### src/rtl/oled_pkg.sv
// Shared types and constants for the SSD1306 Pmod OLED SPI transmitter.
package oled_pkg;

  // Transmitter sequencing states.
  typedef enum logic [2:0] {
    ST_IDLE  = 3'd0,
    ST_SETUP = 3'd1,
    ST_SHIFT = 3'd2,
    ST_HOLD  = 3'd3,
    ST_DONE  = 3'd4
  } oled_state_e;

  // D/C# levels: low selects the command register, high selects display RAM.
  localparam logic DC_CMD  = 1'b0;
  localparam logic DC_DATA = 1'b1;

  // SPI mode 3 keeps SCLK high between bytes.
  localparam logic SCLK_IDLE = 1'b1;

  // The half-period divider only runs while a byte is on the wire.
  function automatic logic div_active(input oled_state_e st);
    return (st == ST_SETUP) || (st == ST_SHIFT) || (st == ST_HOLD);
  endfunction

endpackage

### src/rtl/oled_clk_tick.sv
// Half-period tick generator: pulses for one cycle every CLK_DIV enabled
// cycles and restarts from zero whenever the enable is low.
module oled_clk_tick #(
  parameter int CLK_DIV = 5
) (
  input  logic clock,
  input  logic reset,
  input  logic en,
  output logic tick
);

  localparam int CNT_W = $clog2(CLK_DIV + 1);
  localparam logic [CNT_W-1:0] CNT_LAST = CNT_W'(CLK_DIV - 1);

  logic [CNT_W-1:0] cnt_r;

  // The tick marks the last cycle of a half-period.
  assign tick = en && (cnt_r == CNT_LAST);

  // Divider counter: wraps on the tick, held at zero while disabled.
  always_ff @(posedge clock) begin
    if (!reset) begin
      cnt_r <= '0;
    end else if (!en) begin
      cnt_r <= '0;
    end else if (cnt_r == CNT_LAST) begin
      cnt_r <= '0;
    end else begin
      cnt_r <= cnt_r + CNT_W'(1);
    end
  end

endmodule

### src/rtl/oled_spi_tx.sv
// Byte-level SPI mode 3 transmitter for the SSD1306 Pmod OLED. One byte is
// accepted on the valid/done handshake and shifted out MSB first; SCLK falls
// to launch each bit and rises at the panel's sample point.
module oled_spi_tx
  import oled_pkg::*;
#(
  parameter int CLK_DIV = 5
) (
  input  logic       clock,
  input  logic       reset,
  input  logic [7:0] tx_data,
  input  logic       tx_is_data,
  input  logic       tx_valid,
  output logic       tx_done,
  output logic       busy,
  output logic       oled_spi_clk,
  output logic       oled_spi_data,
  output logic       oled_cs_n,
  output logic       oled_dc_n
);

  if (CLK_DIV < 1) begin : g_bad_clk_div
    $error("oled_spi_tx: CLK_DIV must be at least 1");
  end

  oled_state_e state_r;
  oled_state_e state_s;

  logic [7:0] shreg_r;
  logic [3:0] edge_cnt_r;
  logic       sclk_r;
  logic       mosi_r;
  logic       cs_n_r;
  logic       dc_n_r;
  logic       done_r;
  logic       busy_r;

  logic       tick_s;
  logic       accept_s;

  oled_clk_tick #(
    .CLK_DIV (CLK_DIV)
  ) u_tick (
    .clock (clock),
    .reset (reset),
    .en    (div_active(state_r)),
    .tick  (tick_s)
  );

  // State register.
  always_ff @(posedge clock) begin
    if (!reset) begin
      state_r <= ST_IDLE;
    end else begin
      state_r <= state_s;
    end
  end

  // Next-state logic and the acceptance strobe.
  always_comb begin
    state_s  = state_r;
    accept_s = 1'b0;
    case (state_r)
      ST_IDLE: begin
        if (tx_valid && !done_r) begin
          accept_s = 1'b1;
          state_s  = ST_SETUP;
        end else begin
          state_s  = ST_IDLE;
        end
      end
      ST_SETUP: begin
        if (tick_s) begin
          state_s = ST_SHIFT;
        end else begin
          state_s = ST_SETUP;
        end
      end
      ST_SHIFT: begin
        // The 16th edge is the 8th rising edge, i.e. the last sample point.
        if (tick_s && (edge_cnt_r == 4'd15)) begin
          state_s = ST_HOLD;
        end else begin
          state_s = ST_SHIFT;
        end
      end
      ST_HOLD: begin
        if (tick_s) begin
          state_s = ST_DONE;
        end else begin
          state_s = ST_HOLD;
        end
      end
      ST_DONE: begin
        // Leave only once done has been shown and the request has dropped.
        if (done_r && !tx_valid) begin
          state_s = ST_IDLE;
        end else begin
          state_s = ST_DONE;
        end
      end
      default: begin
        state_s = ST_IDLE;
      end
    endcase
  end

  // Datapath and pin registers: shift register, edge counter, SPI pins, handshake.
  always_ff @(posedge clock) begin
    if (!reset) begin
      shreg_r    <= 8'h00;
      edge_cnt_r <= 4'd0;
      sclk_r     <= SCLK_IDLE;
      mosi_r     <= 1'b0;
      cs_n_r     <= 1'b1;
      dc_n_r     <= DC_CMD;
      done_r     <= 1'b0;
      busy_r     <= 1'b0;
    end else begin
      case (state_r)
        ST_IDLE: begin
          if (accept_s) begin
            shreg_r <= tx_data;
            dc_n_r  <= tx_is_data ? DC_DATA : DC_CMD;
            cs_n_r  <= 1'b0;
            busy_r  <= 1'b1;
          end
        end
        ST_SHIFT: begin
          if (tick_s) begin
            sclk_r     <= ~sclk_r;
            edge_cnt_r <= edge_cnt_r + 4'd1;
            // SCLK currently high means this edge falls: launch the next bit.
            if (sclk_r) begin
              mosi_r  <= shreg_r[7];
              shreg_r <= {shreg_r[6:0], 1'b0};
            end
          end
        end
        ST_HOLD: begin
          if (tick_s) begin
            cs_n_r <= 1'b1;
          end
        end
        ST_DONE: begin
          if (!done_r) begin
            done_r <= 1'b1;
            busy_r <= 1'b0;
          end else if (!tx_valid) begin
            done_r <= 1'b0;
          end
        end
        default: begin
        end
      endcase
    end
  end

  assign tx_done       = done_r;
  assign busy          = busy_r;
  assign oled_spi_clk  = sclk_r;
  assign oled_spi_data = mosi_r;
  assign oled_cs_n     = cs_n_r;
  assign oled_dc_n     = dc_n_r;

endmodule
### config.mk
export PLATFORM = asap7
export DESIGN_NAME = oled_spi_tx
export DESIGN_NICKNAME = d
export VERILOG_FILES = /design/src/rtl/oled_pkg.sv /design/src/rtl/oled_clk_tick.sv /design/src/rtl/oled_spi_tx.sv
export SDC_FILE = /design/constraint.sdc
export NUM_CORES = 1
export LEC_CHECK = 0
export BUFFER_PORTS_ARGS = -buffer_cell BUFx2_ASAP7_75t_R
export CORE_UTILIZATION = 30
export CORNER = BC
export CTS_BUF_LIST = BUFx4_ASAP7_75t_R
export DETAILED_ROUTE_END_ITERATION = 8
export GPL_TIMING_DRIVEN = 0
export PLACE_DENSITY = 0.59
export SYNTH_ARGS = -nofsm -noshare
export SYNTH_HDL_FRONTEND = slang
export SYNTH_SLANG_ARGS = --single-unit
### constraint.sdc
# times in ps, capacitances in fF
create_clock -name clock -period 290 [get_ports clock]
set_clock_uncertainty 10 [all_clocks]
set_input_delay 14.5 -clock clock [delete_from_list [all_inputs] [get_ports clock]]
set_output_delay 14.5 -clock clock [all_outputs]
set_load 5 [all_outputs]
## Word-level counts from Yosys, hierarchy flattened

Cells that the tools add are included.

| storage, ports and cells | value |
|---|---|
| register bits after elaboration | 24 |
| output and inout bits | 6 |

| operators by class | value |
|---|---|
| multiplexer cells | 21 |
| eq/ne operators | 11 |
| bitwise gates (word level) | 3 |
| reductions and logical operators | 19 |
| $add $sub $neg | 2 |

Operators with widths:

| operator | number |
|---|---|
| $mux 8 | 3 |
| $pmux 8 s2 | 1 |
| $pmux 3 s5 | 1 |
| $mux 1 | 11 |
| $ne 2x2->1 const B | 5 |
| $reduce_and 3->1 | 3 |
| $eq 3x2->1 const B | 2 |
| $eq 3x3->1 const B | 2 |
| $mux 3 | 2 |
| $reduce_bool 2->1 | 3 |
| $add 4x1->4 const B | 1 |
| $eq 4x4->1 const B | 1 |
| $logic_and 1x1->1 | 4 |
| $pmux 1 s2 | 2 |
| $reduce_and 2->1 | 2 |
| $reduce_and 4->1 | 1 |
| $add 3x1->3 const B | 1 |
| $eq 3x1->1 const B | 1 |
| $logic_not 3->1 | 1 |
| $not 1->1 | 3 |
| $reduce_or 3->1 | 1 |
| $logic_not 1->1 | 2 |
| $logic_or 1x1->1 | 2 |
| $mux 2 | 1 |

## Depth between registers and ports, before layout

Gate-level depths: netlist of run 1.

| logic depth | value |
|---|---|
| word-level depth | 7 |
| depth in mapped cells | 6 |
| mapped depth without buffers | 4 |

## Cells and area by module

Synthesis of run 1 repeated with hierarchy kept, for this count alone.

| second synthesis, totals | value |
|---|---|
| cell total of the unflattened synthesis | 134 |
| area, all modules | 16.986 um2 |

By module, submodules not included:

| module | times used | area an instance (um2) | sequential area each (um2) | cells each |
|---|---|---|---|---|
| oled_spi_tx | 1 | 15.061 | 6.124 | 120 |
| oled_clk_tick | 1 | 1.925 | 0.875 | 14 |

## Worst setup path before layout of run 1

No wires, ideal clock.

| path | value |
|---|---|
| kind | flip-flop to flip-flop |
| from | reg u_tick.cnt_r[1] |
| to | reg edge_cnt_r[3] |
| buffers on the path | 1 |
| library setup time | 15.0 ps |
| data required time | 265.0 ps |
| data arrival time | 158.7 ps |
| path slack | 106.3 ps |
| cell stages (with the launch flop) | 6 |
| path through | DFFHQNx1 > AND2x4 > AND5x2 > BUFx6f > AND5x2 > AO21x2 |

| on the way | value |
|---|---|
| cells in the longest elaborated chain, start to end | 3 |

Ends and longest elaborated chain:

| item | RTL line | source |
|---|---|---|
| start: declaration | oled_clk_tick.sv:15 | `logic [CNT_W-1:0] cnt_r;` |
| start signal: assignment | oled_clk_tick.sv:29 | `cnt_r <= cnt_r + CNT_W'(1);` |
| $eq 3x3->1 | oled_clk_tick.sv:18 | `assign tick = en && (cnt_r == CNT_LAST);` |
| $logic_and 1x1->1 | oled_clk_tick.sv:18 |  |
| $reduce_and 2->1 (no source line) | -- |  |
| end signal: assignment | oled_spi_tx.sv:132 | `edge_cnt_r <= edge_cnt_r + 4'd1;` |
| end: declaration | oled_spi_tx.sv:30 | `logic [3:0] edge_cnt_r;` |

Every way passes these cells.
A chain may end at the register's enable or synchronous reset.

## Worst setup path in the final report of run 1

| path | value |
|---|---|
| from | reg state_r[2] |
| to | reg shreg_r[6] |

| on the way | value |
|---|---|
| cells in the longest elaborated chain, start to end | 6 |
| elaborated cells on any way between the ends | 14 |
| those cells by class | eq/ne: 6; mux: 2; reduce/logical: 6 |

Ends and longest elaborated chain:

| item | RTL line | source |
|---|---|---|
| start: declaration | oled_spi_tx.sv:26 | `oled_state_e state_r;` |
| start signal: assignment | oled_spi_tx.sv:55 | `state_r <= state_s;` |
| $eq 3x1->1 / $eq 3x2->1 (equally long branches) | oled_pkg.sv:22, oled_spi_tx.sv:120 |  |
| $logic_or 1x1->1 (2 in series) | oled_pkg.sv:22 | `return (st == ST_SETUP) \|\| (st == ST_SHIFT) \|\| (st == ST_HOLD);` |
| $logic_and 1x1->1 | oled_clk_tick.sv:18 |  |
| $ne 2x2->1 (no source line) | -- |  |
| $reduce_and 4->1 (no source line) | -- |  |
| end signal: assignment | oled_spi_tx.sv:123 | `shreg_r <= tx_data;` |
| end signal: assignment | oled_spi_tx.sv:136 | `shreg_r <= {shreg_r[6:0], 1'b0};` |
| end: declaration | oled_spi_tx.sv:29 | `logic [7:0] shreg_r;` |

Several ways; a longest one is shown, not always the timed one.

==> results.py, run 1 <==
metrics = {
    "outcome": {
        "status": "completed",
    },
    "synth": {
        "synth_simple_gate_area_frac": 0.223,
        "most_used_standard_cells_in_the_synthesized_netlist": "24 x DFFHQNx1, 19 x INVx1, 13 x OA211x2",
        "synthTopCellsByArea": "DFFHQNx1 38%, OA211x2 8.3%, AO221x1 5.6%, AO21x1 5.3%, INVx1 4.5%",
        "yosysTopAreaCell": "DFFHQNx1",
        "cell_with_the_most_instances_after_synthesis": "DFFHQNx1",
        "synth_seq_cells": 24,
        "yosys.cell_types.count": 27,
        "synth_compound_gate_area_share": 0.255,
        "top_cell_type_s_share_of_synthesized_area": 0.383,
        "ys_dominant_reg_cell": "DFFHQNx1",
        "synthXorXnorAreaFrac": 0.0439,
        "synth-warning-count": 1,
        "synth_area_um2": 18.3,
        "avgSynthCellArea_um2": 0.133,
        "synth_comb_area_leader": "compound AO/OA/AOI/OAI gates",
        "asyncSetResetFlopFracSynth": 0,
        "synth_seq_area_share": 0.383,
        "synth_fp_nets": 149,
        "synth_adder_area_share": 0,
        "synth_cells": 137,
    },
    "route": {
        "drt-pass1-iter-count": 3,
        "post-route-drc-count": 0,
        "routed-via-count": 1410,
        "detail_route.wirelength_um": 371,
        "detail-route-antenna-nets": 0,
        "route.detailed.vias_per_inst": 6.18,
        "wl_per_cell_um": 1.63,
        "initialDrtViolationCount": 60,
    },
    "run": {
        "max-cap-violations": 0,
    },
    "sta": {
        "setup_repair_after_global_routing_missed_its_margin": "no",
        "setup-tns-final_ps": 0,
        "timing_worst_slew_pin_value_ps": 53.0,
        "timing.fmax_mhz": 5230,
        "post_layout_min_period_ps": 191,
        "final-hold-violation-count": 0,
        "slew_violations": 0,
        "max_slew_margin": 0.834,
        "hold-worst-slack_ps": 4.29,
        "final-setup-viol-count": 0,
        "post-route-period-util": 0.660,
    },
    "placement": {
        "detailedPlacementHpwl_um": 265,
        "placement.cell_area_um2": 21.1,
        "globalplace.congestion": 0.494,
        "placement.io_buffers": 16,
    },
    "critical_path": {
        "path_class": "flop to flop",
        "timing.critical_path.required_ps": 320,
        "crit_path_max_fanout": 7,
        "timing.critical_path.to_type": "flop",
        "worst_setup_path_start_kind": "flop",
        "worst-endpoint-arrival_ps": 222,
        "ff2ff_setup_slack_ps": 99,
    },
    "power_and_ir_drop": {
        "power.ir.vdd_worst_mv": 2.62,
        "power.static_leakage_uw": 0.0131,
        "total_power_uw": 248,
        "powerDensity_nw_per_um2": 11000,
    },
    "global_routing": {
        "maximum_number_of_pins_on_one_net_before_global_route_repair": 14,
        "wire_length_of_the_first_global_routing_pass_um": 605,
        "grt_remaining_overflow": 0,
        "groute.usage.overall": 0.0488,
        "first_global_vias": 1370,
    },
    "clock_network": {
        "cts_tree": "built",
        "clock_sink_count": 24,
        "h-tree-depth": 1,
        "post_cts.resized_instances": 0,
        "cts_root_buffer": "BUFx4",
        "cts_made_buffers": 3,
        "path_clk_slew_ps": 20,
        "insertion_delay_ps": 40,
        "number_of_buffers_on_the_longest_clock_path": 2,
    },
    "floorplan": {
        "initial_utilization": 0.311,
        "die-height_um": 9.81,
        "number_of_placed_i_o_pins": 18,
        "core_region_area_um2": 58.8,
        "fp-row-count": 28,
        "dieWidth_um": 9.81,
        "design.die.area_um2": 96.2,
    },
    "cells_and_area": {
        "proportion_of_layout_cells_with_a_drive_suffix_above_1": 0.436,
        "synthToLayoutAreaGrowth_pct": 23.3,
        "layout.nets": 185,
        "fillers": 291,
        "diodes": 0,
        "finish.utilization": 0.383,
        "layout.cell_area.non_filler_um2": 22.5,
        "final-seq-area_um2": 7.00,
        "multi_input_area_um2": 9.55,
    },
    "min_path": {
        "min_path_type": "input port to flop",
    },
}
## repair_timing
item / 4_1_cts / 5_1_grt
setup buffers: 0 / 0
hold buffers: 15 / 0
setup endpoints to repair: 0 / 0
endpoints found under the hold margin: 18 / 0
## placed cells by master, fill, tap and decap left out, drive strengths merged, types with 4 or more instances in the layout
cell type,netlist,final
BUF,9,43
DFFHQN,24,24
INV,20,21
OA211,13,13
AO21,12,12
AND4,8,8
AO221,7,7
AND3,6,6
NAND2,5,5
OR3,4,4
AND2,4,4
## per-stage QoR
stage	worst slack, ps	std cells
2_1_floorplan	106	137
3_3_place_gp	97.3	209
3_5_place_dp	95.6	209
4_1_cts	100	228
5_1_grt	95.0	228
6_report	98.7	228
## kinds of logic (layout without fill, tap and decap cells)
kind of cell | after synthesis | after routing
AOI/OAI and AO/OA | 41 | 41
and+or+nand+nor | 38 | 38
buffers and inverters | 29 | 64
DFF | 24 | 24
xor gates and xnor gates | 5 | 5
## registers in the layout, indices dropped and copies added, names as in the netlist
signal and flops:
edge_cnt_r 4, u_tick.cnt_r 3, busy 1, state_r 3, oled_cs_n 1, oled_dc_n 1, tx_done 1, oled_spi_clk 1
oled_spi_data 1, shreg_r 8
## report_power, final
| part | leakage, uW | internal [uW] | switching, uW |
|---|---|---|---|
| sequential | 0.00384 | 131 | 2.64 |
| clock | 0.000261 | 26.2 | 41.6 |
| combinational | 0.00900 | 24.5 | 21.3 |
| total | 0.0131 | 182 | 65.6 |
## layout make-up
cell class,count,area share
clock inverters,1,0.00259
multi-input cells,84,0.424
clock buffers,3,0.0136
well taps,56,0.0724
flip-flops and latches,24,0.310
repair buffers,31,0.100
inverters,20,0.0414
plain buffers,9,0.0356
## layer usage
layer	wire [um]	GRT usage
M2	153	0.106
M5	12	0.0135
M4	26	0.0172
M7	0	0
M3	179	0.0988
M6	0	0
## final timing paths
path	startpoint	endpoint	cells after the start
worst min register to register	oled_cs_n$_SDFFE_PN1P_	oled_cs_n$_SDFFE_PN1P_	2
worst min-delay path	tx_valid	state_r[2]$_SDFF_PN0_	5
worst max register to register	state_r[2]$_SDFF_PN0_	shreg_r[6]$_SDFFE_PN0P_	4
worst max-delay path	state_r[2]$_SDFF_PN0_	shreg_r[6]$_SDFFE_PN0P_	4
## critical path, cell delays in order, from the launching register on
cell	delay (ps)
DFFHQNx1	54
INVx1	22
OR5x1	48
OA21x2	30
OA211x2	24
Note: power is estimated with default switching activity, not from simulation.
==> run 2, diff against run 1 <==
--- a/config.mk
+++ b/config.mk
@@ -5,13 +5,14 @@
 export SDC_FILE = /design/constraint.sdc
 export NUM_CORES = 1
 export LEC_CHECK = 0
+export ABC_AREA = 1
 export BUFFER_PORTS_ARGS = -buffer_cell BUFx2_ASAP7_75t_R
 export CORE_UTILIZATION = 30
 export CORNER = BC
 export CTS_BUF_LIST = BUFx4_ASAP7_75t_R
 export DETAILED_ROUTE_END_ITERATION = 8
 export GPL_TIMING_DRIVEN = 0
-export PLACE_DENSITY = 0.59
+export PLACE_DENSITY = 0.6
 export SYNTH_ARGS = -nofsm -noshare
 export SYNTH_HDL_FRONTEND = slang
 export SYNTH_SLANG_ARGS = --single-unit
==> constraint.sdc (replaced) <==
# times in ps, capacitances in fF
create_clock -name clock -period 170 [get_ports clock]
set_clock_uncertainty 10 [all_clocks]
set_input_delay 8.5 -clock clock [delete_from_list [all_inputs] [get_ports clock]]
set_output_delay 8.5 -clock clock [all_outputs]
set_load 5 [all_outputs]
==> run 2 against run 1 <==
Compared with the run above: hold slack worse by 0.48 ps; design area up 16%; power up 78%; via count up 0.99%; flip-flop and latch count unchanged; sequential power up 72%; critical path depth up 2.
==> results.py, run 2 <==
metrics = {
    "clock_network": {
        "h-tree-depth": 1,
        "cts_made_buffers": 3,
        "clock_sink_count": 24,
        "number_of_buffers_on_the_longest_clock_path": 2,
        "cts_root_buffer": "BUFx4",
        "cts_tree": "built",
        "path_clk_slew_ps": 20,
        "insertion_delay_ps": 41,
    },
    "global_routing": {
        "wire_length_of_the_first_global_routing_pass_um": 599,
        "first_global_vias": 1417,
        "groute.usage.overall": 0.0454,
        "maximum_number_of_pins_on_one_net_before_global_route_repair": 14,
        "grt_remaining_overflow": 0,
    },
    "cells_and_area": {
        "proportion_of_layout_cells_with_a_drive_suffix_above_1": 0.416,
        "synthToLayoutAreaGrowth_pct": 36.0,
        "regMostFlops": "shreg_r",
        "layout.nets": 232,
        "layout_commonest_cell": "BUFx2",
        "diodes": 0,
        "largest_register_ff_count": 8,
        "reg.largest.list": "shreg_r: 8 flops, edge_cnt_r: 4 flops",
        "layout.cells.most_common_list": "43 x BUFx2, 29 x INVx1, 22 x DFFHQNx1, 19 x OAI21x1, 16 x NAND2x1",
    },
    "critical_path": {
        "worst_setup_path_start_kind": "flop",
        "timing.critical_path.required_ps": 194,
        "worst_path_largest_cell_delay_ps": 54,
        "path_class": "flop to flop",
        "slowest_stage": "DFFHQNx2",
        "crit_path_max_fanout": 6,
        "crit_top_cell": "NAND2x2",
        "timing.critical_path.to_type": "flop",
        "worst-endpoint-arrival_ps": 191,
        "count_of_cells_along_the_worst_register_to_register_path": 6,
        "timing.critical_path.cells": "NAND2x2 > NOR2x2 > NAND2x2 > BUFx3 > AND2x2 > OA21x2",
    },
    "synth": {
        "yosysTopAreaCell": "DFFHQNx1",
        "synth_cells": 158,
        "ys_dominant_reg_cell": "DFFHQNx1",
        "top_cell_type_s_share_of_synthesized_area": 0.363,
        "synth_fp_nets": 170,
        "asyncSetResetFlopFracSynth": 0,
        "synth-warning-count": 1,
        "avgSynthCellArea_um2": 0.122,
        "cell_with_the_most_instances_after_synthesis": "INVx1",
        "synth_seq_cells": 24,
        "synth_area_um2": 19.3,
        "most_used_standard_cells_in_the_synthesized_netlist": "29 x INVx1, 24 x DFFHQNx1, 19 x OAI21x1",
        "synthTopCellsByArea": "DFFHQNx1 36%, OAI21x1 11%, AOI21x1 9.1%, NAND2x1 8.2%, NOR2x1 7.3%",
        "synth_seq_area_share": 0.363,
        "yosys.cell_types.count": 22,
    },
    "sta": {
        "timing_worst_slew_pin_value_ps": 49.0,
        "setup-tns-final_ps": 0,
        "final-setup-viol-count": 0,
        "hold-worst-slack_ps": 3.81,
        "post_layout_min_period_ps": 167,
        "timing.fmax_mhz": 5980,
        "slew_violations": 0,
        "post-route-period-util": 0.984,
        "setup_repair_after_global_routing_missed_its_margin": "yes",
        "final-hold-violation-count": 0,
        "max_slew_margin": 0.847,
    },
    "route": {
        "detail-route-antenna-nets": 0,
        "detail_route.wirelength_um": 336,
        "initialDrtViolationCount": 23,
        "routed-via-count": 1424,
        "route.detailed.vias_per_inst": 5.14,
        "wl_per_cell_um": 1.21,
        "drt-pass1-iter-count": 2,
        "post-route-drc-count": 0,
    },
    "power_and_ir_drop": {
        "combPwrFrac": 0.217,
        "seq_power_share": 0.522,
        "power.static_leakage_uw": 0.0161,
        "power.ir.vdd_worst_mv": 4.71,
        "p_int_uw": 313,
        "switching_share": 0.288,
        "part_of_the_total_power_dissipated_in_the_clock_network": 0.261,
        "power.switching_uw": 127,
        "powerDensity_nw_per_um2": 16800,
    },
    "floorplan": {
        "die-height_um": 10.0,
        "fp-row-count": 29,
        "dieWidth_um": 10.0,
        "design.die.area_um2": 100,
        "initial_utilization": 0.310,
        "number_of_placed_i_o_pins": 18,
        "core_region_area_um2": 62.2,
    },
    "run": {
        "max-cap-violations": 0,
    },
    "outcome": {
        "status": "completed",
    },
    "min_path": {
        "min_path_type": "input port to flop",
        "hold-path-cell-count": 7,
    },
    "placement": {
        "detailedPlacementHpwl_um": 227,
        "placement.io_buffers": 16,
        "globalplace.congestion": 0.495,
    },
}
==> run 2: cell count changes in the layout (fill, tap and decap cells not counted), sizes merged, moves of 11 or more <==
cell   before  now
NOR2        3   18
NAND2       5   23
OA211      13    2
BUF        43   64
OAI21       3   19
AOI21       2   15
==> run 2: layout make-up <==
| class | count | area [um^2] |
|---|---|---|
| Multi-Input combinational cell | 100 | 10.9 |
| Sequential cell | 24 | 7.03 |
| Clock inverter | 1 | 0.0583 |
| Fill cell | 326 | 35.9 |
| Timing Repair Buffer | 56 | 4.42 |
| Buffer | 5 | 0.496 |
| Inverter | 30 | 1.36 |
| Clock buffer | 3 | 0.306 |
| Tap cell | 58 | 1.69 |
==> run 2: cell families after synthesis <==
kind of cell,share of synthesized area
AO/OA/AOI/OAI,0.247
AND/OR/NAND/NOR,0.275
XOR/XNOR,0.0250
buffers and inverters,0.0900
flip-flops,0.363
==> run 2: metal layers <==
| metal | wire length [um] | share of wire | track usage |
|---|---|---|---|
| M2 | 135 | 0.40 | 0.0961 |
| M3 | 173 | 0.51 | 0.0955 |
| M4 | 18 | 0.054 | 0.0176 |
| M5 | 9 | 0.027 | 0.00979 |
| M6 | 0 | 0 | 0 |
| M7 | 0 | 0 | 0 |
==> run 2: metrics by stage <==
| stage | worst slack (ps) | power, uW | cell area, um^2 | cells | util |
|---|---|---|---|---|---|
| finish | 2.75 | 440 | 26.2 | 277 | 0.422 |
| global route | -2.41 | 451 | 26.2 | 277 | 0.422 |
| CTS | 0.704 | 440 | 25.8 | 274 | 0.415 |
| detailed placement | -37.1 | 311 | 22.2 | 232 | 0.358 |
| global placement | -38.0 | 311 | 22.2 | 232 | 0.358 |
| floorplan | -23.0 | 298 | 19.4 | 158 | - |
==> run 2: what timing repair did <==
action / 4_1_cts / 5_1_grt
setup endpoints to repair: 14 / 11
gates resized for setup: 5 / 2
gates cloned: 1 / 0
endpoints found under the hold margin: 16 / 0
setup buffers: 12 / 3
pin swaps: 7 / 5
hold buffers: 25 / 0
==> run 2: path summary, 6_finish.rpt <==
path	startpoint	endpoint	slack, ps
max	state_r[0]$_SDFF_PN0_	edge_cnt_r[2]$_SDFFE_PN0P_	3
min	tx_data[5]	shreg_r[5]$_SDFFE_PN0P_	4
max reg2reg	state_r[0]$_SDFF_PN0_	edge_cnt_r[2]$_SDFFE_PN0P_	3
min reg2reg	oled_dc_n$_SDFFE_PN0P_	oled_dc_n$_SDFFE_PN0P_	27
==> run 2: power by group through the flow <==
stage,clock network (uW),logic [uW],registers [uW]
after floorplan,0,60.7,238
after global placement,0,73.3,238
after detailed placement,0,73.3,238
after CTS,116,93.5,230
after global routing,120,100,230
final,115,95.6,230
==> run 2: worst max-delay path: cells and delay by family, from the launching register on <==
kind / cells / cell delay, ps
buf+inv: 1 / 22
flops: 1 / 54
compound gates: 1 / 15
simple gates: 4 / 58
==> run 3, diff against run 2 <==
--- a/config.mk
+++ b/config.mk
@@ -7,6 +7,7 @@
 export LEC_CHECK = 0
 export ABC_AREA = 1
 export BUFFER_PORTS_ARGS = -buffer_cell BUFx2_ASAP7_75t_R
+export CORE_ASPECT_RATIO = 1.25
 export CORE_UTILIZATION = 30
 export CORNER = BC
 export CTS_BUF_LIST = BUFx4_ASAP7_75t_R
==> run 3 against run 2 <==
Compared with the run above: highest routed layer unchanged; register-to-register slack is essentially flat; maximum frequency down 0.64%; critical endpoint is now shreg_r[7]$_SDFFE_PN0P_; sequential power about the same; clock power up 6%; flip-flop and latch count unchanged; utilization grew 0.65 points; sequential share of layout area is 0.16 points lower; die area rose by 0.20%; hold slack improved by 0.31 ps; combinational power rose by 2%; power rose by 2.2%.
==> results.py, run 3 (synthesized netlist as in run 2, its figures left out) <==
metrics = {
    "outcome": {
        "status": "completed",
    },
    "sta": {
        "setup-tns-final_ps": 0,
        "post-route-period-util": 0.990,
        "max_slew_margin": 0.851,
        "final-setup-viol-count": 0,
        "timing.fmax_mhz": 5940,
        "timing_worst_slew_pin_value_ps": 47.6,
        "slew_violations": 0,
        "setup_repair_after_global_routing_missed_its_margin": "yes",
        "finalWorstSetupSlack_ps": 1.68,
        "post_layout_min_period_ps": 168,
        "final-hold-violation-count": 0,
    },
    "critical_path": {
        "cpLargestDelayFamily": "simple AND/OR/NAND/NOR gates",
        "timing.critical_path.to_type": "flop",
        "critical_path.n_buffers_inverters": 2,
        "path_class": "flop to flop",
        "worst_path_largest_cell_delay_ps": 40,
        "timing.critical_path.required_ps": 199,
        "crit_path_max_fanout": 6,
        "count_of_cells_along_the_worst_register_to_register_path": 8,
        "slowest_stage": "DFFHQNx1",
        "reg2reg_from": "state_r[1]$_SDFF_PN0_",
        "worstReg2RegEnd": "shreg_r[7]$_SDFFE_PN0P_",
        "ff2ff_setup_slack_ps": 2,
        "worst-endpoint-arrival_ps": 197,
        "timing.critical_path.cells": "BUFx6f > NAND2x2 > NOR2x2 > NAND2x2 > OAI21x1 > BUFx6f > OAI21x1 > NOR2x1",
        "worst_setup_path_start_kind": "flop",
    },
    "clock_network": {
        "number_of_buffers_on_the_longest_clock_path": 2,
        "cts_tree": "built",
        "insertion_delay_ps": 40,
        "clock_sink_count": 24,
        "path_clk_slew_ps": 20,
        "cts_root_buffer": "BUFx4",
        "cts_made_buffers": 3,
        "h-tree-depth": 1,
    },
    "placement": {
        "post-place-cells": 238,
        "detailedPlacementHpwl_um": 229,
        "globalplace.congestion": 0.491,
        "preCtsSetupSlack_ps": -39.0,
        "placement.io_buffers": 16,
    },
    "route": {
        "m2Wirelength_um": 134,
        "wl_per_cell_um": 1.18,
        "drt-pass1-iter-count": 2,
        "top_signal_layer_used": "M5",
        "detail-route-antenna-nets": 0,
        "m3_length_um": 175,
        "post-route-drc-count": 0,
        "initialDrtViolationCount": 14,
        "routed-via-count": 1388,
        "wl_m4_um": 13,
        "route.detailed.vias_per_inst": 4.90,
        "detail_route.wirelength_um": 335,
    },
    "cells_and_area": {
        "layout.nets": 232,
        "synthToLayoutAreaGrowth_pct": 36.8,
        "regMostFlops": "shreg_r",
        "layout.cells.most_common_list": "43 x BUFx2, 29 x INVx1, 22 x DFFHQNx1, 19 x OAI21x1, 16 x NAND2x1",
        "reg.largest.list": "shreg_r: 8 flops, edge_cnt_r: 4 flops",
        "proportion_of_layout_cells_with_a_drive_suffix_above_1": 0.416,
        "fillers": 309,
        "diodes": 0,
        "final-instance-count-excl-fill": 283,
        "layout_commonest_cell": "BUFx2",
        "largest_register_ff_count": 8,
    },
    "global_routing": {
        "first_global_vias": 1365,
        "groute.usage.overall": 0.0428,
        "grt_remaining_overflow": 0,
        "wire_length_of_the_first_global_routing_pass_um": 564,
        "maximum_number_of_pins_on_one_net_before_global_route_repair": 14,
    },
    "run": {
        "max-cap-violations": 0,
    },
    "power_and_ir_drop": {
        "powerDensity_nw_per_um2": 17000,
        "total_power_uw": 449,
        "power.static_leakage_uw": 0.0160,
        "power.ir.vdd_worst_mv": 5.41,
    },
    "floorplan": {
        "dieWidth_um": 9.17,
        "die-height_um": 11.0,
        "fp-row-count": 32,
        "initial_utilization": 0.313,
        "design.die.area_um2": 101,
        "core_region_area_um2": 61.6,
        "number_of_placed_i_o_pins": 18,
    },
    "min_path": {
        "hold-path-cell-count": 6,
        "holdPathEnd": "shreg_r[0]$_SDFFE_PN0P_",
        "min_path_type": "input port to flop",
        "hold_path_startpoint": "tx_data[0]",
    },
}
==> run 3: cell types whose count changed in the layout (fill, tap and decap cells not counted), sizes merged <==
cell,before,now
BUF,64,65
INV,31,30
==> run 3: layer usage <==
metal,up-vias,global-route usage
M1,615,-
M2,730,0.0850
M3,33,0.0933
M4,10,0.0108
M5,0,0.0175
M6,0,0
M7,-,0
==> run 3: timing repair <==
item                                    4_1_cts  5_1_grt
resized for setup                             4        3
hold buffers                                 25        0
endpoints found under the setup margin       16       14
gates cloned                                  1        0
endpoints found under the hold margin        16        0
setup buffers                                 9        6
pin swaps                                     6        6
==> run 3: how the worst max path moves through the flow <==
| stage | from | end | slack [ps] | cells past startpoint |
|---|---|---|---|---|
| 2_1_floorplan | state_r[0]$_SDFF_PN0_ | shreg_r[0]$_SDFFE_PN0P_ | -23 | 6 |
| 3_3_place_gp | state_r[2]$_SDFF_PN0_ | shreg_r[0]$_SDFFE_PN0P_ | -40 | 6 |
| 3_5_place_dp | state_r[2]$_SDFF_PN0_ | shreg_r[0]$_SDFFE_PN0P_ | -39 | 6 |
| 4_1_cts | u_tick.cnt_r[0]$_SDFF_PP0_ | edge_cnt_r[2]$_SDFFE_PN0P_ | -5 | 6 |
| 5_1_grt | state_r[2]$_SDFF_PN0_ | oled_spi_data$_SDFFE_PN0P_ | -4 | 7 |
| 6_report | state_r[1]$_SDFF_PN0_ | shreg_r[7]$_SDFFE_PN0P_ | 2 | 8 |
==> run 3: layout make-up <==
class,count,area (um^2),share of cell area
multi-input combinational,100,10.9,0.412
sequential,24,7.03,0.266
timing repair buffer,56,4.36,0.165
tap,64,1.87,0.0708
inverter,30,1.36,0.0514
buffer,5,0.496,0.0188
clock buffer,4,0.408,0.0155
==> run 3: worst register-to-register path, stage delays in order (launching register included) <==
cell and delay, ps:
DFFHQNx1 40, BUFx6f 18, NAND2x2 15, NOR2x2 12, NAND2x2 15, OAI21x1 18, BUFx6f 20, OAI21x1 11
NOR2x1 8
==> run 3: power by group <==
group / switching (uW) / internal (uW) / leakage, uW
Combinational: 52.0 / 45.6 / 0.0117
Clock: 65.3 / 56.5 / 0.000304
Sequential: 5.24 / 225 / 0.00393
==> run 3: per-stage QoR <==
stage,hold slack [ps],area (um^2),utilization
after floorplan,1.51,19.4,-
after global placement,14.8,22.4,0.364
after detailed placement,15.2,22.4,0.364
after CTS,4.75,25.7,0.417
after global routing,5.67,26.4,0.428
final,4.12,26.4,0.428
